--- src/rtl/sample_output_i2s.sv ---
// I2S output stage for the voice mixer: master-volume gain, scale/saturate to
// 16 bits, a one-deep pending buffer, and a 64-BCLK mono-duplicated frame.
module sample_output_i2s #(
  parameter int BCLK_DIV = 8,
  parameter int SHIFT    = 8
) (
  input  logic               i_clk,
  input  logic               i_reset,
  input  logic signed [23:0] i_sample,
  input  logic               i_sample_valid,
  input  logic [7:0]         i_volume,
  output logic               o_bclk,
  output logic               o_lrclk,
  output logic               o_sdata,
  output logic               o_underrun,
  output logic               o_overrun
);

  localparam int               DIV_W    = $clog2(BCLK_DIV);
  localparam logic [DIV_W-1:0] DIV_LAST = DIV_W'(BCLK_DIV - 1);
  localparam int               SCALE_SH = 8 + SHIFT;

  // Gain stage
  logic signed [32:0] sample_ext;
  logic signed [32:0] gain_ext;
  logic signed [32:0] prod_d, prod_q;
  logic               prod_vld_d, prod_vld_q;

  // Scale stage
  logic signed [32:0] shifted;
  logic [15:0]        scaled;
  logic               pend_wr;

  // Pending buffer and frame
  logic [15:0]        pend_d, pend_q;
  logic               full_d, full_q;
  logic [15:0]        frame_d, frame_q;
  logic               underrun_d, underrun_q;
  logic               overrun_d, overrun_q;

  // Bit clock and serializer
  logic [DIV_W-1:0]   div_cnt_d, div_cnt_q;
  logic               bclk_d, bclk_q;
  logic               div_wrap;
  logic               bclk_fall;
  logic               frame_load;
  logic [5:0]         bit_cnt_d, bit_cnt_q;
  logic [4:0]         slot_pos;
  logic               lrclk_d, lrclk_q;
  logic               sdata_d, sdata_q;

  // Volume is captured together with the sample; gain = (vol+1)/256.
  always_comb begin
    // NOTE: every signal written here gets a default first, so no path can infer a latch.
    sample_ext = {{9{i_sample[23]}}, i_sample};
    gain_ext   = {24'd0, {1'b0, i_volume} + 9'd1};
    prod_vld_d = i_sample_valid;
    prod_d     = prod_q;
    if (i_sample_valid) begin
      prod_d = sample_ext * gain_ext;
    end
  end

  always_comb begin
    shifted = prod_q >>> SCALE_SH;
    pend_wr = prod_vld_q;
    if (shifted > 33'sd32767) begin
      scaled = 16'h7FFF;
    end else if (shifted < -33'sd32768) begin
      scaled = 16'h8000;
    end else begin
      scaled = shifted[15:0];
    end
  end

  // BCLK toggles on every divider wrap; the frame advances on its falling edge.
  always_comb begin
    div_wrap   = (div_cnt_q == DIV_LAST);
    div_cnt_d  = div_wrap ? '0 : div_cnt_q + 1'b1;
    bclk_d     = div_wrap ? ~bclk_q : bclk_q;
    bclk_fall  = div_wrap & bclk_q;
    frame_load = bclk_fall & (bit_cnt_q == 6'd63);
    bit_cnt_d  = bclk_fall ? bit_cnt_q + 6'd1 : bit_cnt_q;
  end

  always_comb begin
    pend_d     = pend_q;
    full_d     = full_q;
    frame_d    = frame_q;
    underrun_d = 1'b0;
    overrun_d  = 1'b0;
    if (frame_load) begin
      if (full_q) begin
        // Older pending goes out first; a coincident write refills the buffer.
        frame_d = pend_q;
        if (pend_wr) begin
          pend_d = scaled;
        end else begin
          full_d = 1'b0;
        end
      end else if (pend_wr) begin
        frame_d = scaled;
      end else begin
        underrun_d = 1'b1;
      end
    end else if (pend_wr) begin
      pend_d    = scaled;
      full_d    = 1'b1;
      overrun_d = full_q;
    end
  end

  // Both slots carry the same word: position 1..16 within a half-frame is MSB..LSB.
  always_comb begin
    slot_pos = bit_cnt_d[4:0];
    lrclk_d  = lrclk_q;
    sdata_d  = sdata_q;
    if (bclk_fall) begin
      lrclk_d = bit_cnt_d[5];
      if ((slot_pos != 5'd0) && (slot_pos <= 5'd16)) begin
        sdata_d = frame_q[4'(5'd16 - slot_pos)];
      end else begin
        sdata_d = 1'b0;
      end
    end
  end

  always_ff @(posedge i_clk) begin
    if (i_reset) begin
      prod_q     <= '0;
      prod_vld_q <= 1'b0;
      pend_q     <= '0;
      full_q     <= 1'b0;
      frame_q    <= '0;
      underrun_q <= 1'b0;
      overrun_q  <= 1'b0;
      div_cnt_q  <= '0;
      bclk_q     <= 1'b0;
      bit_cnt_q  <= '0;
      lrclk_q    <= 1'b0;
      sdata_q    <= 1'b0;
    end else begin
      // NOTE: state updates use <= so every flop samples pre-edge values regardless of order.
      prod_q     <= prod_d;
      prod_vld_q <= prod_vld_d;
      pend_q     <= pend_d;
      full_q     <= full_d;
      frame_q    <= frame_d;
      underrun_q <= underrun_d;
      overrun_q  <= overrun_d;
      div_cnt_q  <= div_cnt_d;
      bclk_q     <= bclk_d;
      bit_cnt_q  <= bit_cnt_d;
      lrclk_q    <= lrclk_d;
      sdata_q    <= sdata_d;
    end
  end

  assign o_bclk     = bclk_q;
  assign o_lrclk    = lrclk_q;
  assign o_sdata    = sdata_q;
  assign o_underrun = underrun_q;
  assign o_overrun  = overrun_q;

endmodule

--- config.mk ---
export PLATFORM = ihp-sg13g2
export DESIGN_NAME = sample_output_i2s
export DESIGN_NICKNAME = d
export VERILOG_FILES = /design/src/rtl/sample_output_i2s.sv
export SDC_FILE = /design/constraint.sdc
export NUM_CORES = 1
export LEC_CHECK = 0
export ABC_AREA = 1
export BUFFER_PORTS_ARGS = -buffer_cell sg13g2_buf_4
export CAP_MARGIN = 40
export CORE_ASPECT_RATIO = 0.9
export CORE_UTILIZATION = 29
export DETAILED_ROUTE_END_ITERATION = 10
export PLACE_DENSITY = 0.49
export SLEW_MARGIN = 30
export SYNTH_ARGS = -nofsm -noshare
export SYNTH_HDL_FRONTEND = slang
export SYNTH_SLANG_ARGS = --single-unit
export TNS_END_PERCENT = 100
--- constraint.sdc ---
create_clock -name i_clk -period 6.1 [get_ports i_clk]
set_clock_uncertainty 0.1 [all_clocks]
set_input_delay 0.61 -clock i_clk [delete_from_list [all_inputs] [get_ports i_clk]]
set_output_delay 0.61 -clock i_clk [all_outputs]
set_load 0.02 [all_outputs]
--- ihp-sg13g2_excerpts/config.mk ---
# Excerpt of ihp-sg13g2/config.mk
# The design's config.mk overrides what is set with ?=.
export DONT_USE_CELLS += \
sg13g2_lgcp_1 \
sg13g2_sighold \
sg13g2_slgcp_1 \
sg13g2_dfrbp_2
export IO_PLACER_V ?= Metal2
export IO_PLACER_H ?= Metal3
export CORE_MARGIN ?= 17.5
export PLACE_DENSITY ?= 0.65
export MIN_ROUTING_LAYER    ?= Metal2
export MAX_ROUTING_LAYER    ?= Metal5
--- ihp-sg13g2_excerpts/tech.lef ---
# Excerpt of ihp-sg13g2/lef/sg13g2_tech.lef
LAYER Metal2
  TYPE ROUTING ;
  DIRECTION VERTICAL ;
  PITCH 0.48 ;
  WIDTH 0.20 ;
END Metal2
LAYER Metal3
  TYPE ROUTING ;
  DIRECTION HORIZONTAL ;
  PITCH 0.42 ;
  WIDTH 0.20 ;
END Metal3
LAYER Metal4
  TYPE ROUTING ;
  DIRECTION VERTICAL ;
  PITCH 0.48 ;
  WIDTH 0.20 ;
END Metal4
LAYER Metal5
  TYPE ROUTING ;
  DIRECTION HORIZONTAL ;
  PITCH 0.42 ;
  WIDTH 0.20 ;
END Metal5
# Excerpt of ihp-sg13g2/lef/sg13g2_stdcell.lef
SITE CoreSite
  CLASS CORE ;
  SIZE 0.48 BY 3.78 ;
END CoreSite
--- ihp-sg13g2_excerpts/setRC.tcl ---
# Excerpt of ihp-sg13g2/setRC.tcl
# Resistance in kohm and capacitance in pF, per um of wire. Final timing uses extracted values instead.
set_layer_rc -layer Metal2 -resistance 2.53519E-03 -capacitance 1.69121E-04
set_layer_rc -layer Metal3 -resistance 1.54329E-03 -capacitance 1.82832E-04
set_layer_rc -layer Metal4 -resistance 6.31424E-04 -capacitance 1.66454E-04
set_layer_rc -layer Metal5 -resistance 6.84051E-04 -capacitance 8.57431E-05
set_wire_rc -signal -resistance 2.07259E-03 -capacitance 1.73072E-04
set_wire_rc -clock -resistance 2.48603E-03 -capacitance 1.44812E-04
--- ihp-sg13g2_excerpts/cells.lib ---
/* An excerpt, not the whole library; the values are those that the flow read. Cells: for some kinds
   of gate, the type with the most total area after synthesis of run 1. It also covers part of the
   worst setup path after layout of run 1. Delay tables are given for some arcs of that path, cut to
   the rows and columns near its slews and loads. Further tables are examples, with their first few
   index points only. Everything else is left out. */
/* ihp-sg13g2/lib/sg13g2_stdcell_typ_1p20V_25C.lib */
library (sg13g2_stdcell_typ_1p20V_25C) {
  delay_model : table_lookup;
  capacitive_load_unit (1,pf);
  leakage_power_unit : "1pW";
  time_unit : "1ns";
  voltage_unit : "1V";
  nom_temperature : 25;
  nom_voltage : 1.2;
  operating_conditions (sg13g2_stdcell_typ_1p20V_25C) {
    process : 1;
    temperature : 25;
    voltage : 1.2;
  }
  lu_table_template (TIMING_DELAY_7x7ds1) {
    variable_1 : input_net_transition;
    variable_2 : total_output_net_capacitance;
  }
  power_lut_template (passive_POWER_7x1ds1) {
    variable_1 : input_transition_time;
  }
  cell (sg13g2_a21oi_2) {
    area : 14.5152;
    pin (Y) {
      direction : "output";
      function : "!((A1*A2)+B1)";
      max_capacitance : 0.6;
      timing () {
        related_pin : "A1";
        timing_sense : negative_unate;
        timing_type : combinational;
        cell_rise (TIMING_DELAY_7x7ds1) {
          index_1 ("0.0186, 0.0966, 0.174");
          index_2 ("0.001, 0.0468");
          values ( \
            "0.0426892, 0.17852", \
            "0.0672979, 0.210893", \
            "0.0802396, 0.238021" \
          );
        }
      }
    }
    pin (A1) {
      direction : "input";
      capacitance : 0.00581304;
      rise_capacitance : 0.00575811;
      fall_capacitance : 0.00586796;
    }
    pin (A2) {
      direction : "input";
      capacitance : 0.00608028;
      rise_capacitance : 0.00617136;
      fall_capacitance : 0.0059892;
    }
    pin (B1) {
      direction : "input";
      capacitance : 0.00564011;
      rise_capacitance : 0.00578165;
      fall_capacitance : 0.00549856;
    }
  }
  cell (sg13g2_buf_4) {
    area : 14.5152;
    pin (X) {
      direction : "output";
      function : "A";
      max_capacitance : 1.2;
      timing () {
        related_pin : "A";
        timing_sense : positive_unate;
        timing_type : combinational;
        cell_rise (TIMING_DELAY_7x7ds1) {
          index_1 ("0.0186, 0.0966, 0.174");
          index_2 ("0.001, 0.0936");
          values ( \
            "0.0708627, 0.146472", \
            "0.112562, 0.189354", \
            "0.142069, 0.221334" \
          );
        }
      }
    }
    pin (A) {
      direction : "input";
      capacitance : 0.00370215;
      rise_capacitance : 0.0038592;
      fall_capacitance : 0.00354511;
    }
  }
  cell (sg13g2_dfrbpq_1) {
    area : 48.9888;
    cell_leakage_power : 510.516;
    pin (Q) {
      direction : "output";
      function : "IQ";
      max_capacitance : 0.3;
    }
    pin (CLK) {
      direction : "input";
      capacitance : 0.00276968;
      rise_capacitance : 0.00296935;
      fall_capacitance : 0.00253673;
      internal_power () {
        rise_power (passive_POWER_7x1ds1) {
          index_1 ("0.0186, 0.0966, 0.174");
          values ( \
            "0.0110468, 0.0106605, 0.0106869" \
          );
        }
      }
    }
    pin (D) {
      direction : "input";
      capacitance : 0.00141962;
      rise_capacitance : 0.00140953;
      fall_capacitance : 0.00142972;
    }
    pin (RESET_B) {
      direction : "input";
      capacitance : 0.00508666;
      rise_capacitance : 0.00509659;
      fall_capacitance : 0.00507838;
    }
    ff (IQ,IQN) {
      clear : "RESET_B'";
      clocked_on : "CLK";
      next_state : "D";
    }
  }
  cell (sg13g2_inv_2) {
    area : 7.2576;
    pin (Y) {
      direction : "output";
      function : "!(A)";
      max_capacitance : 0.6;
      timing () {
        related_pin : "A";
        timing_sense : negative_unate;
        timing_type : combinational;
        cell_rise (TIMING_DELAY_7x7ds1) {
          index_1 ("0.0186, 0.0966, 0.174");
          index_2 ("0.001, 0.0468");
          values ( \
            "0.0178818, 0.0843021", \
            "0.0336635, 0.126716", \
            "0.0413265, 0.160105" \
          );
        }
      }
    }
    pin (A) {
      direction : "input";
      capacitance : 0.00567488;
      rise_capacitance : 0.0057764;
      fall_capacitance : 0.00557335;
    }
  }
  cell (sg13g2_nand2_1) {
    area : 7.2576;
    cell_leakage_power : 81.2456;
    pin (Y) {
      direction : "output";
      function : "!(A*B)";
      max_capacitance : 0.3;
    }
    pin (A) {
      direction : "input";
      capacitance : 0.00288593;
      rise_capacitance : 0.00292764;
      fall_capacitance : 0.00284422;
    }
    pin (B) {
      direction : "input";
      capacitance : 0.00297812;
      rise_capacitance : 0.00309603;
      fall_capacitance : 0.0028602;
    }
  }
  cell (sg13g2_nand2_2) {
    area : 10.8864;
    pin (Y) {
      direction : "output";
      function : "!(A*B)";
      max_capacitance : 0.6;
      timing () {
        related_pin : "A";
        timing_sense : negative_unate;
        timing_type : combinational;
        cell_rise (TIMING_DELAY_7x7ds1) {
          index_1 ("0.0186, 0.0966, 0.174");
          index_2 ("0.001, 0.0468");
          values ( \
            "0.0204448, 0.0866931", \
            "0.0389719, 0.129352", \
            "0.0479238, 0.162963" \
          );
        }
        cell_fall (TIMING_DELAY_7x7ds1) {
          index_1 ("0.0186, 0.0966");
          index_2 ("0.001, 0.0468, 0.078");
          values ( \
            "0.027759, 0.128487, 0.194985", \
            "0.0486642, 0.169885, 0.237191" \
          );
        }
      }
    }
    pin (A) {
      direction : "input";
      capacitance : 0.00559162;
      rise_capacitance : 0.00568422;
      fall_capacitance : 0.00549903;
    }
    pin (B) {
      direction : "input";
      capacitance : 0.00571313;
      rise_capacitance : 0.00595231;
      fall_capacitance : 0.00547395;
    }
  }
  cell (sg13g2_nand3_1) {
    area : 9.072;
    pin (Y) {
      direction : "output";
      function : "!(A*B*C)";
      max_capacitance : 0.3;
      timing () {
        related_pin : "B";
        timing_sense : negative_unate;
        timing_type : combinational;
        cell_rise (TIMING_DELAY_7x7ds1) {
          index_1 ("0.0966, 0.174");
          index_2 ("0.001, 0.0234, 0.039");
          values ( \
            "0.057047, 0.136423, 0.18092", \
            "0.0721303, 0.171405, 0.220565" \
          );
        }
      }
    }
    pin (A) {
      direction : "input";
      capacitance : 0.00287977;
      rise_capacitance : 0.00291574;
      fall_capacitance : 0.0028438;
    }
    pin (B) {
      direction : "input";
      capacitance : 0.00300949;
      rise_capacitance : 0.00311491;
      fall_capacitance : 0.00290407;
    }
    pin (C) {
      direction : "input";
      capacitance : 0.00297917;
      rise_capacitance : 0.00310025;
      fall_capacitance : 0.00285809;
    }
  }
  cell (sg13g2_nor2_2) {
    area : 10.8864;
    pin (Y) {
      direction : "output";
      function : "!(A+B)";
      max_capacitance : 0.3;
      timing () {
        related_pin : "B";
        timing_sense : negative_unate;
        timing_type : combinational;
        cell_rise (TIMING_DELAY_7x7ds1) {
          index_1 ("0.3294, 0.6408, 1.263");
          index_2 ("0.001, 0.0234");
          values ( \
            "0.0767924, 0.204997", \
            "0.0960221, 0.26652", \
            "0.121341, 0.34647" \
          );
        }
      }
    }
    pin (A) {
      direction : "input";
      capacitance : 0.00580332;
      rise_capacitance : 0.0057576;
      fall_capacitance : 0.00584904;
    }
    pin (B) {
      direction : "input";
      capacitance : 0.00560432;
      rise_capacitance : 0.00575112;
      fall_capacitance : 0.00545751;
    }
  }
  cell (sg13g2_xnor2_1) {
    area : 14.5152;
    cell_leakage_power : 194.767;
    pin (Y) {
      direction : "output";
      function : "!(A^B)";
      max_capacitance : 0.3;
    }
    pin (A) {
      direction : "input";
      capacitance : 0.00562179;
      rise_capacitance : 0.00565498;
      fall_capacitance : 0.0055886;
    }
    pin (B) {
      direction : "input";
      capacitance : 0.00508831;
      rise_capacitance : 0.00510961;
      fall_capacitance : 0.00506701;
    }
  }
}
# Word level (Yosys, flattened, before mapping)

Cells that the tools add are included.

Add/subtract/negate cells: 4
$mul: 1
Div/mod/pow operators: 0
Order comparisons: 4
Equality and inequality tests: 3
Shifts and indexed selects: 0
Multiplexer cells: 16
Bitwise logic cells: 5
Reductions and logical operators: 8

Operator list:

| operator                                                                           | number |
|---|---|
| 16-bit 2-to-1 mux                                                                  | 7 |
| 24-bit by 10-bit multiplier with 33-bit output                                     | 1 |
| 17-bit by 16-bit greater-than comparator with 1-bit output (second input constant) | 1 |
| 17-bit by 16-bit < comparator with 1-bit output (second input constant)            | 1 |
| 8-bit by 1-bit adder with 9-bit output (second input constant)                     | 1 |
| 1-bit 2-to-1 mux                                                                   | 7 |
| 6-bit by 1-bit adder with 6-bit output (second input constant)                     | 1 |
| 6-bit equality test (second input constant)                                        | 1 |
| 6-bit 2-to-1 mux                                                                   | 1 |
| 3-bit OR reduction                                                                 | 2 |
| 5-bit <= comparator (second input constant)                                        | 1 |
| 4-bit by 5-bit < comparator with 1-bit output (second input constant)              | 1 |
| 5-bit nonzero test                                                                 | 1 |
| 1-bit binary-select mux with 4-bit select                                          | 1 |
| 2-bit nonzero test                                                                 | 2 |
| 1-bit by 4-bit subtractor with 4-bit output (first input constant)                 | 1 |
| 3-bit by 1-bit adder with 3-bit output (second input constant)                     | 1 |
| 3-bit equality test (second input constant)                                        | 1 |
| 1-bit inverter                                                                     | 3 |
| 1-bit AND                                                                          | 2 |
| 2-bit != test (second input constant)                                              | 1 |
| 2-bit AND reduction                                                                | 1 |
| 2-bit OR reduction                                                                 | 1 |
| 1-bit logical AND                                                                  | 1 |

Register bits: 81
Latch bits: 0
Memory bits (writable): 0
Memory bits (read-only): 0
Input bits: 35
Output and inout bits: 5
Logic and storage cells: 53
Memories kept: 0

# Logic depth before layout (Yosys ltp)

Gate-level depths: netlist of run 1.

Word-level depth: 7
Mapped depth: 50
Depth with buffers taken out: 47

# Worst setup path before layout of run 1

No wires, ideal clock.

Path kind: input to register
Start: input i_volume[0]
End: register prod_q[29]
Library setup time: 0.125 ns
Arrival: 3.478 ns
Required time: 5.875 ns
Setup slack: 2.397 ns
Stages on the path: 37
Path buffers: 4
Cell sequence: buf_16 > nand2_2 > nor3_2 > nand3_1 > buf_4 > xnor2_1 > buf_4 > buf_8 > a22oi_1 > nor2_1 > xnor2_1 > nor2_2 > inv_1 > nand2_1 > xor2_1 > xor2_1 > xor2_1 > xnor2_1 > xor2_1 > xor2_1 > or2_1 > nand2_1 > nor2_1 > nand2_2 > nand2_2 > nand3_1 > nand2_2 > nand2_2 > nand2_2 > nand2_2 > nand2_2 > nand2_2 > nand2_2 > nand2_1 > nand2_1 > nand3_1 > a21oi_2

Cells in the longest elaborated chain, start to end: 2

Ends and longest elaborated chain:

| item                                           | line | source |
|---|---|---|
| start: declaration                             | 11   | `input logic [7:0] i_volume,` |
| 8-bit by 1-bit adder with 9-bit output         | 56   | `gain_ext = {24'd0, {1'b0, i_volume} + 9'd1};` |
| 24-bit by 10-bit multiplier with 33-bit output | 60   | `prod_d = sample_ext * gain_ext;` |
| end signal: assignment                         | 144  | `prod_q <= prod_d;` |
| end: declaration                               | 26   | `logic signed [32:0] prod_d, prod_q;` |

Every way passes these cells.
A chain may end at the register's enable or synchronous reset.

# Worst setup path after layout of run 1

Start: input i_volume[1]
End: register prod_q[29]

The elaborated chain is that of the path after synthesis.

# Cells and area after synthesis of run 1, for the excerpt's cell types

Instances and area:

| cell                          | number | area (um^2) |
|---|---|---|
| dfrbpq_1                      | 64     | 3,135.3 |
| xnor2_1                       | 146    | 2,119.2 |
| nand2_1                       | 272    | 1,974.1 |
| nand3_1                       | 111    | 1,007.0 |
| nand2_2                       | 55     | 598.8 |
| nor2_2                        | 18     | 196.0 |
| a21oi_2                       | 10     | 145.2 |
| buf_4                         | 10     | 145.2 |
| inv_2                         | 8      | 58.1 |
| types not in the excerpt (24) | 1,097  | 9,714.4 |
| total                         | 1,791  | 19,093.0 |

# Slew, load and delay along the final worst setup path of run 1

With extracted wires. A load is pins plus wire; the timer also models wire resistance, so a delay can differ from the table's value at that load.

Path kind: input to register
Input arrival: 0.6100 ns

Arcs:

| cell           | timing arc | edges      | input wire delay (ns) | slew at the input (ns) | load capacitance (pF) | arc delay (ns) |
|---|---|---|---|---|---|---|
| buf_4          | A->X       | rise->rise | 0.0001                | 0.0003                 | 0.0230                | 0.0788 |
| nand2_2        | B->Y       | rise->fall | 0.0004                | 0.0380                 | 0.0105                | 0.0608 |
| nor3_2         | C->Y       | fall->rise | 0.0001                | 0.0443                 | 0.0199                | 0.1404 |
| nand4_1        | A->Y       | rise->fall | 0.0001                | 0.1558                 | 0.0342                | 0.3803 |
| nor2_2         | B->Y       | fall->rise | 0.0004                | 0.3962                 | 0.0227                | 0.2138 |
| buf_1          | A->X       | rise->rise | 0.0002                | 0.1803                 | 0.0278                | 0.1841 |
| buf_1          | A->X       | rise->rise | 0.0003                | 0.1198                 | 0.0357                | 0.1899 |
| nand2_1        | A->Y       | rise->fall | 0.0002                | 0.1512                 | 0.0035                | 0.0765 |
| nor2b_1        | B_N->Y     | fall->fall | 0.0000                | 0.0548                 | 0.0179                | 0.1153 |
| inv_2          | A->Y       | fall->rise | 0.0003                | 0.0720                 | 0.0082                | 0.0420 |
| nand3_1        | C->Y       | rise->fall | 0.0001                | 0.0328                 | 0.0184                | 0.1679 |
| nand3_1        | B->Y       | fall->rise | 0.0001                | 0.1728                 | 0.0121                | 0.1207 |
| (+18 left out) | --         | --         | --                    | --                     | --                    | -- |
| nand3_1        | A->Y       | rise->fall | 0.0001                | 0.0399                 | 0.0075                | 0.0915 |
| nand2_2        | A->Y       | fall->rise | 0.0001                | 0.0856                 | 0.0124                | 0.0579 |
| nand2_2        | A->Y       | rise->fall | 0.0001                | 0.0457                 | 0.0077                | 0.0507 |
| nand2_2        | A->Y       | fall->rise | 0.0001                | 0.0402                 | 0.0186                | 0.0535 |
| nand2_2        | A->Y       | rise->fall | 0.0003                | 0.0552                 | 0.0074                | 0.0529 |
| nand2_2        | A->Y       | fall->rise | 0.0001                | 0.0396                 | 0.0128                | 0.0442 |
| nand2_2        | A->Y       | rise->fall | 0.0001                | 0.0454                 | 0.0096                | 0.0552 |
| nand2_2        | A->Y       | fall->rise | 0.0001                | 0.0452                 | 0.0102                | 0.0418 |
| nand2_1        | A->Y       | rise->fall | 0.0001                | 0.0350                 | 0.0033                | 0.0449 |
| nand2_1        | A->Y       | fall->rise | 0.0000                | 0.0333                 | 0.0035                | 0.0342 |
| nand3_1        | A->Y       | rise->fall | 0.0000                | 0.0447                 | 0.0071                | 0.0906 |
| a21oi_2        | A1->Y      | fall->rise | 0.0001                | 0.0918                 | 0.0023                | 0.0698 |

Arrival: 4.3262 ns
Required time: 6.1647 ns
Setup slack: 1.8385 ns

==> metrics.txt, run 1 <==
# TYPE chip_impl_metric gauge
chip_impl_info{name="outcome",value="finished, violations left"} 1
chip_impl_info{name="failed_checks",value="max-fanout violations"} 1
chip_impl_metric{name="metal2_wl",unit="µm"} 18900
chip_impl_info{name="clockRootBuffer",value="sg13g2_buf_8"} 1
chip_impl_metric{name="critical-path-max-stage-delay",unit="ns"} 0.38
chip_impl_metric{name="pins_over_their_fanout_limit",unit=""} 1
chip_impl_metric{name="post_synth_instance_area",unit="µm²"} 19100
chip_impl_metric{name="grtUsageTotal",unit=""} 0.0591
chip_impl_metric{name="antenna-diode-count",unit=""} 0
chip_impl_metric{name="antenna_found_initial",unit=""} 0
chip_impl_metric{name="leftover_overflow_at_the_end_of_global_routing",unit=""} 0
chip_impl_metric{name="clock.fmax",unit="GHz"} 0.235
chip_impl_metric{name="worst_slew_pin_slew",unit="ns"} 0.432
chip_impl_metric{name="p_leak",unit="nW"} 2860
chip_impl_info{name="post-synth-top-area-cell",value="sg13g2_dfrbpq_1"} 1
chip_impl_metric{name="largest_net_degree_at_the_start_of_global_routing",unit=""} 17
chip_impl_info{name="cpMostUsedCell",value="sg13g2_nand2_2"} 1
chip_impl_metric{name="vias_in_the_first_global_route",unit=""} 10700
chip_impl_metric{name="hold_violations",unit=""} 0
chip_impl_metric{name="routed-via-count",unit=""} 10300
chip_impl_metric{name="synth-warning-count",unit=""} 1
chip_impl_metric{name="postCtsSetupRepairBufs",unit=""} 0
chip_impl_metric{name="drive_gt1_frac",unit=""} 0.0824
chip_impl_metric{name="chipWidth",unit="µm"} 305
chip_impl_info{name="synth_comb_area_leader",value="simple AND/OR/NAND/NOR gates"} 1
chip_impl_metric{name="synth_cell_type_count",unit=""} 33
chip_impl_metric{name="layout_worst_path_cycle_share",unit=""} 0.699
chip_impl_metric{name="critPathMaxFanout",unit=""} 8
chip_impl_metric{name="clk-insertion-delay-late",unit="ns"} 0.30
chip_impl_metric{name="synth-simple-area-share",unit=""} 0.352
chip_impl_metric{name="synth_top_area_share",unit=""} 0.164
chip_impl_metric{name="drt_wl_total",unit="µm"} 37600
chip_impl_info{name="worstHoldPathType",value="reg -> reg"} 1
chip_impl_metric{name="dr.pass1.iters",unit=""} 4
chip_impl_metric{name="use_metal4",unit=""} 0
chip_impl_metric{name="core_area",unit="µm²"} 65300
chip_impl_info{name="worstReg2RegEnd",value="frame_q[0]"} 1
chip_impl_metric{name="tap_cells",unit=""} 0
chip_impl_metric{name="io_buffer_count",unit=""} 39
chip_impl_metric{name="floorplan.die.height",unit="µm"} 278
chip_impl_info{name="cp-end-kind",value="register"} 1
chip_impl_info{name="netlist_top_cells_area",value="sg13g2_dfrbpq_1 (16%), sg13g2_xnor2_1 (11%), sg13g2_nand2_1 (10%), sg13g2_nor2_1 (8.4%), sg13g2_xor2_1 (8.4%)"} 1
chip_impl_metric{name="max_cap_viol_count",unit=""} 0
chip_impl_metric{name="flow.area_growth_from_synthesis",unit="%"} 6.34
chip_impl_info{name="grt_busiest_layer",value="Metal2"} 1
chip_impl_metric{name="postCtsHoldBufs",unit=""} 0
chip_impl_metric{name="clock_sink_count",unit=""} 64
chip_impl_metric{name="drv_slew",unit=""} 0
chip_impl_metric{name="finish.utilization",unit=""} 0.311
chip_impl_metric{name="muxShareOfSynthArea",unit=""} 0
chip_impl_info{name="rsz0062_at_grt",value="false"} 1
chip_impl_metric{name="place.gp.congestion",unit=""} 0.459
chip_impl_metric{name="hold_depth",unit=""} 1
chip_impl_metric{name="post_drt_wl_per_cell",unit="µm"} 20.0
chip_impl_info{name="holdPathEnd",value="div_cnt_q[0]"} 1
chip_impl_metric{name="grt.metal3_usage",unit=""} 0.108
chip_impl_metric{name="floorplan.initialDensity",unit=""} 0.293
chip_impl_info{name="most_common_library_cell_in_the_layout_ignoring_fill_and_taps",value="sg13g2_nand2_1"} 1
chip_impl_info{name="tritoncts",value="built"} 1
chip_impl_info{name="critical-path-slowest-cell",value="sg13g2_nand4_1"} 1
chip_impl_metric{name="cts-buffers-inserted",unit=""} 17
chip_impl_metric{name="synthXorXnorAreaFrac",unit=""} 0.195
chip_impl_metric{name="final_area",unit="µm²"} 20300
chip_impl_info{name="setup.worst_path.start_class",value="input port"} 1
chip_impl_metric{name="seq_area_frac_synth",unit=""} 0.164
chip_impl_metric{name="dr_wl_metal4",unit="µm"} 602
chip_impl_metric{name="synth_compound_area_frac",unit=""} 0.170
chip_impl_metric{name="grt_use_metal2",unit=""} 0.131
chip_impl_metric{name="p_per_area",unit="nW/µm²"} 160
chip_impl_metric{name="final_nets",unit=""} 1918
chip_impl_info{name="r2r-start",value="div_cnt_q[0]"} 1
chip_impl_metric{name="ctsLongestPathBuffers",unit=""} 2
chip_impl_metric{name="drt_iter0_drc",unit=""} 335
chip_impl_metric{name="first_pass_grt_wire_length",unit="µm"} 61700
chip_impl_metric{name="ir_drop",unit="V"} 0.0152
chip_impl_info{name="most-common-layout-cells",value="sg13g2_nand2_1 (272), sg13g2_inv_1 (222), sg13g2_nor2_1 (222)"} 1
chip_impl_metric{name="count_of_endpoints_failing_setup_in_the_final_report",unit=""} 0
chip_impl_metric{name="dieArea",unit="µm²"} 85100
chip_impl_metric{name="design.portCount",unit=""} 40
chip_impl_metric{name="worst_r2r_path_depth",unit=""} 18
chip_impl_metric{name="routed_via_density",unit=""} 5.47
chip_impl_metric{name="synth_area_per_cell",unit="µm²"} 10.7
chip_impl_metric{name="final_antenna_net_count",unit=""} 0
chip_impl_info{name="synthFlopType",value="sg13g2_dfrbpq_1"} 1
chip_impl_metric{name="period_needed",unit="ns"} 4.26
chip_impl_metric{name="worst-r2r-setup-slack",unit="ns"} 3.45
chip_impl_metric{name="timing.critical_path.required",unit="ns"} 6.16
chip_impl_metric{name="timing.slew.headroom",unit=""} 0.828
chip_impl_metric{name="setup_total_negative_slack",unit="ns"} 0
chip_impl_metric{name="post_cts_resized",unit=""} 0
chip_impl_info{name="worstSetupPathType",value="in -> reg"} 1
chip_impl_info{name="min_from",value="div_cnt_q[0]"} 1
chip_impl_metric{name="path_clk_slew",unit="ns"} 0.03
chip_impl_metric{name="post-route-drc-count",unit=""} 0
chip_impl_metric{name="crit_arrival",unit="ns"} 4.33
chip_impl_metric{name="area_of_placed_instances",unit="µm²"} 19600
chip_impl_metric{name="synth.ff_latch_count",unit=""} 64
chip_impl_metric{name="htreeDepth",unit=""} 4
chip_impl_metric{name="detailroute.wirelength.metal3",unit="µm"} 18100
chip_impl_metric{name="syn_inst",unit=""} 1791
chip_impl_metric{name="dp_hpwl",unit="µm"} 32300
chip_impl_metric{name="std_cell_rows",unit=""} 64
## routing by layer
layer | up-vias | part of all wire
Metal5 | - | 0
Metal4 | 0 | 0.016
Metal3 | 89 | 0.48
Metal2 | 4414 | 0.50
Metal1 | 5785 | -
## how the worst max path moves through the flow
stage / cells after the start / to / start / slack, ns
after detailed placement: 42 / prod_q[29] / i_volume[1] / 1.46
after CTS: 42 / prod_q[29] / i_volume[1] / 1.76
after global routing: 42 / prod_q[29] / i_volume[2] / 1.21
final: 42 / prod_q[29] / i_volume[1] / 1.84
after global placement: 42 / prod_q[29] / i_volume[2] / 1.56
after floorplan: 37 / prod_q[29] / i_volume[0] / 2.40
## kinds of logic after synthesis
logic type,count (synthesis)
AO/OA/AOI/OAI,332
AND/OR/NAND/NOR,822
XOR/XNOR,256
buffers and inverters,316
flip-flops,64
other,1
## sequential cells by signal, summed over array words and instances (netlist names), 3 cells and up
name,flops
frame_q,16
pend_q,16
prod_q,16
bit_cnt_q,6
div_cnt_q,3
## area by class of cell
class	count	area, µm²
Inverter	235	1320
Fill cell	4614	45000
Timing Repair Buffer	91	943
Sequential cell	64	3140
Clock buffer	17	749
Multi-Input combinational cell	1410	13700
Tie cell	64	464
## synthesized netlist by cell type, types with 18 or more instances
master           number
sg13g2_o21ai_1      107
sg13g2_xor2_1       110
sg13g2_inv_1        222
sg13g2_a22oi_1       45
sg13g2_nor2b_1       53
sg13g2_and2_1        26
sg13g2_buf_1         49
sg13g2_nor2_2        18
sg13g2_dfrbpq_1      64
sg13g2_nand3_1      111
sg13g2_a21o_1        27
sg13g2_nand2b_1      41
sg13g2_a21oi_1      142
sg13g2_nand2_1      272
sg13g2_nor2_1       222
sg13g2_nand2_2       55
sg13g2_xnor2_1      146
## where the power goes
| group | switching [mW] | internal (mW) | total, mW |
|---|---|---|---|
| clock | 0.146 | 0.391 | 0.540 |
| sequential | 0.0161 | 0.640 | 0.656 |
| combinational | 1.18 | 0.872 | 2.05 |
| total | 1.34 | 1.90 | 3.25 |
## stage by stage
| step | std cells | setup slack, ns | power [mW] | hold WS [ns] |
|---|---|---|---|---|
| after floorplan | 1854 | 2.40 | 2.41 | 0.147 |
| after global placement | 1864 | 1.56 | 2.72 | 0.159 |
| after detailed placement | 1864 | 1.46 | 2.74 | 0.160 |
| after CTS | 1881 | 1.76 | 3.29 | 0.168 |
| after global routing | 1881 | 1.21 | 3.57 | 0.189 |
| final | 1881 | 1.84 | 3.25 | 0.166 |
## worst max-delay path: cells and delay by family
kind	cells	cell delay [ns]
compound gates	2	0.16
buf+inv	4	0.49
simple gates	36	3.04
No activity file was read; power rests on OpenSTA's default activity.
==> run 2: changes to the inputs <==
PLACE_DENSITY = 0.5   (was 0.49)
clock period = 3.86 ns   (was 6.1 ns; I/O delays follow)
==> metrics.txt, run 2 (same netlist as run 1, synthesis figures left out) <==
# TYPE chip_impl_metric gauge
chip_impl_metric{name="place.gp.congestion",unit=""} 0.459
chip_impl_metric{name="final_nets",unit=""} 2121
chip_impl_info{name="largestRegisters",value="frame_q: 16 flops, pend_q: 16 flops, prod_q: 16 flops"} 1
chip_impl_metric{name="final_antenna_net_count",unit=""} 0
chip_impl_metric{name="ir_drop",unit="V"} 0.0103
chip_impl_metric{name="floorplan.die.height",unit="µm"} 278
chip_impl_metric{name="report.power.total",unit="mW"} 5.50
chip_impl_metric{name="dr.pass1.iters",unit=""} 4
chip_impl_metric{name="first_pass_grt_wire_length",unit="µm"} 62500
chip_impl_metric{name="floorplan.initialDensity",unit=""} 0.293
chip_impl_metric{name="drt_iter0_drc",unit=""} 328
chip_impl_metric{name="path_clk_slew",unit="ns"} 0.03
chip_impl_metric{name="tap_cells",unit=""} 0
chip_impl_info{name="setup.worst_path.start_class",value="input port"} 1
chip_impl_metric{name="crit_arrival",unit="ns"} 3.71
chip_impl_metric{name="p_per_area",unit="nW/µm²"} 247
chip_impl_metric{name="pins_over_their_fanout_limit",unit=""} 1
chip_impl_metric{name="drt_wl_total",unit="µm"} 38600
chip_impl_metric{name="metal2_wl",unit="µm"} 19900
chip_impl_metric{name="dr_wl_metal4",unit="µm"} 626
chip_impl_metric{name="grtUsageTotal",unit=""} 0.0593
chip_impl_metric{name="drive_gt1_frac",unit=""} 0.113
chip_impl_metric{name="critical-path-max-stage-delay",unit="ns"} 0.18
chip_impl_info{name="most-common-layout-cells",value="sg13g2_nand2_1 (247), sg13g2_inv_1 (221), sg13g2_buf_1 (221)"} 1
chip_impl_info{name="rsz0062_at_grt",value="true"} 1
chip_impl_metric{name="worst_slew_pin_slew",unit="ns"} 0.253
chip_impl_metric{name="area_of_placed_instances",unit="µm²"} 20900
chip_impl_metric{name="core_area",unit="µm²"} 65300
chip_impl_metric{name="largest_net_degree_at_the_start_of_global_routing",unit=""} 17
chip_impl_info{name="tritoncts",value="built"} 1
chip_impl_metric{name="timing.critical_path.required",unit="ns"} 3.93
chip_impl_info{name="clockRootBuffer",value="sg13g2_buf_8"} 1
chip_impl_metric{name="chipWidth",unit="µm"} 305
chip_impl_metric{name="std_cell_rows",unit=""} 64
chip_impl_info{name="outcome",value="finished, violations left"} 1
chip_impl_metric{name="critPathMaxFanout",unit=""} 8
chip_impl_metric{name="drv_slew",unit=""} 0
chip_impl_metric{name="post_drt_wl_per_cell",unit="µm"} 18.5
chip_impl_metric{name="final_area",unit="µm²"} 22300
chip_impl_info{name="worstSetupPathType",value="in -> reg"} 1
chip_impl_metric{name="hold_violations",unit=""} 0
chip_impl_metric{name="design.portCount",unit=""} 40
chip_impl_metric{name="flow.area_growth_from_synthesis",unit="%"} 16.6
chip_impl_metric{name="timing.slew.headroom",unit=""} 0.899
chip_impl_metric{name="leftover_overflow_at_the_end_of_global_routing",unit=""} 0
chip_impl_metric{name="antenna_found_initial",unit=""} 0
chip_impl_metric{name="routed-via-count",unit=""} 11100
chip_impl_info{name="worstHoldPathType",value="reg -> reg"} 1
chip_impl_metric{name="vias_in_the_first_global_route",unit=""} 11100
chip_impl_metric{name="postCtsHoldBufs",unit=""} 0
chip_impl_metric{name="routed_via_density",unit=""} 5.31
chip_impl_info{name="most_common_library_cell_in_the_layout_ignoring_fill_and_taps",value="sg13g2_nand2_1"} 1
chip_impl_info{name="cp-end-kind",value="register"} 1
chip_impl_metric{name="finish.utilization",unit=""} 0.341
chip_impl_metric{name="period_needed",unit="ns"} 3.64
chip_impl_metric{name="setup_total_negative_slack",unit="ns"} 0
chip_impl_metric{name="dieArea",unit="µm²"} 85100
chip_impl_metric{name="cts-buffers-inserted",unit=""} 17
chip_impl_metric{name="detailroute.wirelength.metal3",unit="µm"} 18000
chip_impl_info{name="failed_checks",value="max-fanout violations"} 1
chip_impl_metric{name="ctsLongestPathBuffers",unit=""} 2
chip_impl_info{name="dr.max_layer_used",value="Metal4"} 1
chip_impl_metric{name="post-route-drc-count",unit=""} 0
chip_impl_metric{name="io_buffer_count",unit=""} 39
chip_impl_metric{name="p_leak",unit="nW"} 2760
chip_impl_metric{name="clock_sink_count",unit=""} 64
chip_impl_metric{name="htreeDepth",unit=""} 4
chip_impl_metric{name="dp_hpwl",unit="µm"} 32900
chip_impl_metric{name="clk-insertion-delay-late",unit="ns"} 0.30
chip_impl_metric{name="max_cap_viol_count",unit=""} 0
chip_impl_metric{name="antenna-diode-count",unit=""} 0
chip_impl_metric{name="clock.fmax",unit="GHz"} 0.274
chip_impl_metric{name="count_of_endpoints_failing_setup_in_the_final_report",unit=""} 0
chip_impl_info{name="critical-path-slowest-cell",value="sg13g2_xnor2_1"} 1
chip_impl_info{name="cpMostUsedCell",value="sg13g2_nand2_2"} 1
chip_impl_metric{name="layout_worst_path_cycle_share",unit=""} 0.944
## run 2: worst paths after layout
path                start           end  slack (ns)  depth (start not counted)
max reg2reg  div_cnt_q[0]     pend_q[0]        1.36                         19
min reg2reg  div_cnt_q[0]  div_cnt_q[0]        0.17                          1
max           i_volume[0]    prod_q[27]        0.22                         40
min          div_cnt_q[0]  div_cnt_q[0]        0.17                          1
## run 2: metal layers
| metal | GRT usage | vias up |
|---|---|---|
| Metal1 | - | 6190 |
| Metal2 | 0.134 | 4746 |
| Metal3 | 0.106 | 121 |
| Metal4 | 0 | 0 |
| Metal5 | 0 | - |
## run 2: layout make-up
cell class                 count  area [µm²]
clock buffer                  17         749
fill                        4532       43000
inverter                     235        1320
multi-input combinational   1410       13900
sequential                    64        3140
tie                           64         464
timing repair buffer         294        2710
## run 2: timing repair
item / 4_1_cts / 5_1_grt
endpoints found under the setup margin: 0 / 10
endpoints found under the hold margin: 0 / 0
setup buffers: 0 / 42
gates resized for setup: 0 / 62
## run 2: worst max-delay path: cells and delay by family
family | cells | cell delay (ns)
AO/OA/AOI/OAI | 1 | 0.05
XOR/XNOR | 9 | 1.23
buffers and inverters | 5 | 0.50
AND/OR/NAND/NOR | 25 | 1.52
## run 2: through the flow
stage          setup slack, ns  instances  hold WS, ns
2_1_floorplan            0.381       1854        0.147
3_3_place_gp            -0.240       2024        0.160
3_5_place_dp            -0.252       2025        0.163
4_1_cts                 0.0579       2042        0.171
5_1_grt                 -0.146       2084        0.160
6_report                 0.216       2084        0.169
## run 2: where the power goes
| group | total, mW | switching, mW | internal (mW) |
|---|---|---|---|
| clock network | 0.855 | 0.234 | 0.619 |
| logic | 3.61 | 1.98 | 1.63 |
| registers | 1.04 | 0.0245 | 1.01 |
==> run 3: changes to the inputs <==
ABC_AREA = unset   (was 1)
==> metrics.txt, run 3 <==
# TYPE chip_impl_metric gauge
chip_impl_metric{name="synth_top_area_share",unit=""} 0.109
chip_impl_metric{name="core_area",unit="µm²"} 97900
chip_impl_metric{name="area_of_placed_instances",unit="µm²"} 34300
chip_impl_metric{name="post_synth_instance_area",unit="µm²"} 28900
chip_impl_info{name="post-synth-top-area-cell",value="sg13g2_dfrbpq_1"} 1
chip_impl_metric{name="synth.ff_latch_count",unit=""} 64
chip_impl_metric{name="flow.area_growth_from_synthesis",unit="%"} 26.5
chip_impl_metric{name="floorplan.die.height",unit="µm"} 334
chip_impl_info{name="yosys.cell_count.top_type",value="sg13g2_nand2_1"} 1
chip_impl_metric{name="fin_cells",unit=""} 3507
chip_impl_metric{name="chipWidth",unit="µm"} 368
chip_impl_metric{name="dp_hpwl",unit="µm"} 67000
chip_impl_info{name="most-common-layout-cells",value="sg13g2_buf_1 (847), sg13g2_nand2_1 (343), sg13g2_o21ai_1 (251)"} 1
chip_impl_metric{name="dr_wl_metal4",unit="µm"} 5190
chip_impl_metric{name="final_antenna_net_count",unit=""} 0
chip_impl_metric{name="seq_area_frac_synth",unit=""} 0.109
chip_impl_metric{name="metal2_wl",unit="µm"} 41600
chip_impl_metric{name="synth-warning-count",unit=""} 1
chip_impl_metric{name="synth_area_per_cell",unit="µm²"} 10.9
chip_impl_metric{name="routed_via_density",unit=""} 5.97
chip_impl_info{name="worstSetupPathType",value="in -> reg"} 1
chip_impl_metric{name="path_clk_slew",unit="ns"} 0.02
chip_impl_metric{name="clk-insertion-delay-late",unit="ns"} 0.21
chip_impl_metric{name="final_nets",unit=""} 3544
chip_impl_metric{name="tap_cells",unit=""} 0
chip_impl_info{name="failed_checks",value="max-fanout violations, negative setup slack"} 1
chip_impl_metric{name="post_drt_wl_per_cell",unit="µm"} 22.7
chip_impl_info{name="setup.worst_path.start_class",value="input port"} 1
chip_impl_metric{name="first_pass_grt_wire_length",unit="µm"} 127000
chip_impl_metric{name="p_leak",unit="nW"} 3980
chip_impl_metric{name="worst_slew_pin_slew",unit="ns"} 0.364
chip_impl_metric{name="cts-buffers-inserted",unit=""} 17
chip_impl_metric{name="timing.critical_path.required",unit="ns"} 3.86
chip_impl_metric{name="std_cell_rows",unit=""} 78
chip_impl_metric{name="clock.fmax",unit="GHz"} 0.255
chip_impl_metric{name="detailroute.wirelength.metal3",unit="µm"} 32800
chip_impl_metric{name="largest_net_degree_at_the_start_of_global_routing",unit=""} 17
chip_impl_info{name="worstHoldPathType",value="reg -> reg"} 1
chip_impl_metric{name="post-route-drc-count",unit=""} 0
chip_impl_metric{name="critPathMaxFanout",unit=""} 7
chip_impl_metric{name="critical-path-max-stage-delay",unit="ns"} 0.21
chip_impl_metric{name="drive_gt1_frac",unit=""} 0.100
chip_impl_info{name="critical-path-top-delay-family",value="compound AO/OA/AOI/OAI gates"} 1
chip_impl_metric{name="postLayoutSetupSlackWorst",unit="ns"} -0.0683
chip_impl_metric{name="clock_sink_count",unit=""} 64
chip_impl_metric{name="ctsLongestPathBuffers",unit=""} 2
chip_impl_metric{name="dieArea",unit="µm²"} 123000
chip_impl_metric{name="synth_cell_type_count",unit=""} 38
chip_impl_metric{name="syn_inst",unit=""} 2655
chip_impl_metric{name="place.gp.congestion",unit=""} 0.537
chip_impl_info{name="cp-end-kind",value="register"} 1
chip_impl_info{name="critical-path-slowest-cell",value="sg13g2_and4_2"} 1
chip_impl_info{name="tritoncts",value="built"} 1
chip_impl_metric{name="setup_total_negative_slack",unit="ns"} -0.355
chip_impl_metric{name="crit_arrival",unit="ns"} 3.92
chip_impl_info{name="outcome",value="finished, violations left"} 1
chip_impl_info{name="synth_common_cells",value="sg13g2_nand2_1 (349), sg13g2_o21ai_1 (251), sg13g2_a21oi_1 (239), sg13g2_nor2_1 (223), sg13g2_xnor2_1 (194)"} 1
chip_impl_metric{name="pins_over_their_fanout_limit",unit=""} 1
chip_impl_info{name="largestRegisters",value="frame_q: 16 flops, pend_q: 16 flops, prod_q: 16 flops"} 1
chip_impl_metric{name="dr.pass1.iters",unit=""} 5
chip_impl_metric{name="p_per_area",unit="nW/µm²"} 170
chip_impl_metric{name="drv_slew",unit=""} 0
chip_impl_metric{name="hold_violations",unit=""} 0
chip_impl_metric{name="routed-via-count",unit=""} 20900
chip_impl_metric{name="ir_drop",unit="V"} 0.00738
chip_impl_metric{name="htreeDepth",unit=""} 4
chip_impl_metric{name="drt_iter0_drc",unit=""} 1495
chip_impl_metric{name="place_ws",unit="ns"} -0.572
chip_impl_info{name="most_common_library_cell_in_the_layout_ignoring_fill_and_taps",value="sg13g2_buf_1"} 1
chip_impl_metric{name="report.power.total",unit="mW"} 6.23
chip_impl_metric{name="io_buffer_count",unit=""} 39
chip_impl_metric{name="antenna-diode-count",unit=""} 0
chip_impl_metric{name="count_of_endpoints_failing_setup_in_the_final_report",unit=""} 7
chip_impl_metric{name="cp.buffers_inverters",unit=""} 9
chip_impl_info{name="rsz0062_at_grt",value="true"} 1
chip_impl_metric{name="final_area",unit="µm²"} 36500
chip_impl_metric{name="postCtsHoldBufs",unit=""} 0
chip_impl_metric{name="floorplan.initialDensity",unit=""} 0.295
chip_impl_metric{name="antenna_found_initial",unit=""} 0
chip_impl_metric{name="drt_wl_total",unit="µm"} 79600
chip_impl_metric{name="finish.utilization",unit=""} 0.373
chip_impl_metric{name="placedCellCount",unit=""} 3375
chip_impl_info{name="clockRootBuffer",value="sg13g2_buf_16"} 1
chip_impl_info{name="synthFlopType",value="sg13g2_dfrbpq_1"} 1
chip_impl_info{name="netlist_top_cells_area",value="sg13g2_dfrbpq_1 (11%), sg13g2_xnor2_1 (9.7%), sg13g2_nand2_1 (8.8%), sg13g2_o21ai_1 (7.9%), sg13g2_a21oi_1 (7.5%)"} 1
chip_impl_metric{name="design.portCount",unit=""} 40
chip_impl_metric{name="period_needed",unit="ns"} 3.93
chip_impl_metric{name="max_cap_viol_count",unit=""} 0
chip_impl_metric{name="final.hold.worst_slack",unit="ns"} 0.192
chip_impl_metric{name="grtUsageTotal",unit=""} 0.0830
chip_impl_metric{name="layout_worst_path_cycle_share",unit=""} 1.02
chip_impl_metric{name="vias_in_the_first_global_route",unit=""} 20000
chip_impl_metric{name="leftover_overflow_at_the_end_of_global_routing",unit=""} 0
chip_impl_metric{name="timing.slew.headroom",unit=""} 0.855
==> run 3: changes by cell type after synthesis, sizes merged, moves of 42 or more <==
cell,change
nand4,+42
inv,-169
a22oi,+46
a221oi,+66
o21ai,+144
a21oi,+93
xnor2,+48
buf,+258
nor3,+57
and2,+89
==> run 3: per-layer routing <==
metal   vias to the layer above  track usage  part of all wire
Metal1                    10700            -                 -
Metal2                     9354        0.216              0.52
Metal3                      823        0.122              0.41
Metal4                        4      0.00392             0.065
Metal5                        -            0           0.00019
==> run 3: area by class of cell <==
type	count	area (µm²)
clock buffer	17	771
fill	6649	61400
inverter	66	370
multi-input combinational	2185	22200
sequential	64	3140
tie	64	464
timing repair buffer	1111	9610
==> run 3: final timing paths <==
kind                              startpoint           end  slack, ns  cells after the start
worst max-delay path             i_volume[3]    prod_q[29]      -0.07                     31
worst min-delay path            div_cnt_q[0]  div_cnt_q[0]       0.19                      1
worst min register to register  div_cnt_q[0]  div_cnt_q[0]       0.19                      1
worst max register to register  div_cnt_q[0]    frame_q[4]       1.25                     12
==> run 3: worst reg2reg max path, delay by kind of cell (launching register included) <==
family	cells	stage delay, ns
AOI/OAI and AO/OA	2	0.38
DFF	1	0.21
and+or+nand+nor	8	1.40
buffers and inverters	2	0.39
==> run 3: power by group <==
part / internal (mW) / switching (mW)
clock network: 0.633 / 0.231
registers: 1.00 / 0.0335
logic: 2.10 / 2.23
total: 3.73 / 2.49
==> run 3: timing repair <==
action                     4_1_cts  5_1_grt
setup buffers                   99       25
pin swaps                      139       50
gates resized for setup         92       21
setup endpoints to repair       12       14
==> run 3: cells by family (layout without fill, tap and decap cells) <==
logic type	count (synthesis)	after routing	share of synthesized area
flops	64	64	0.109
compound gates	711	711	0.250
other cells	1	64	0.000251
simple gates	1176	1176	0.357
mux	31	31	0.0195
buf+inv	405	1194	0.130
xor+xnor	267	267	0.134
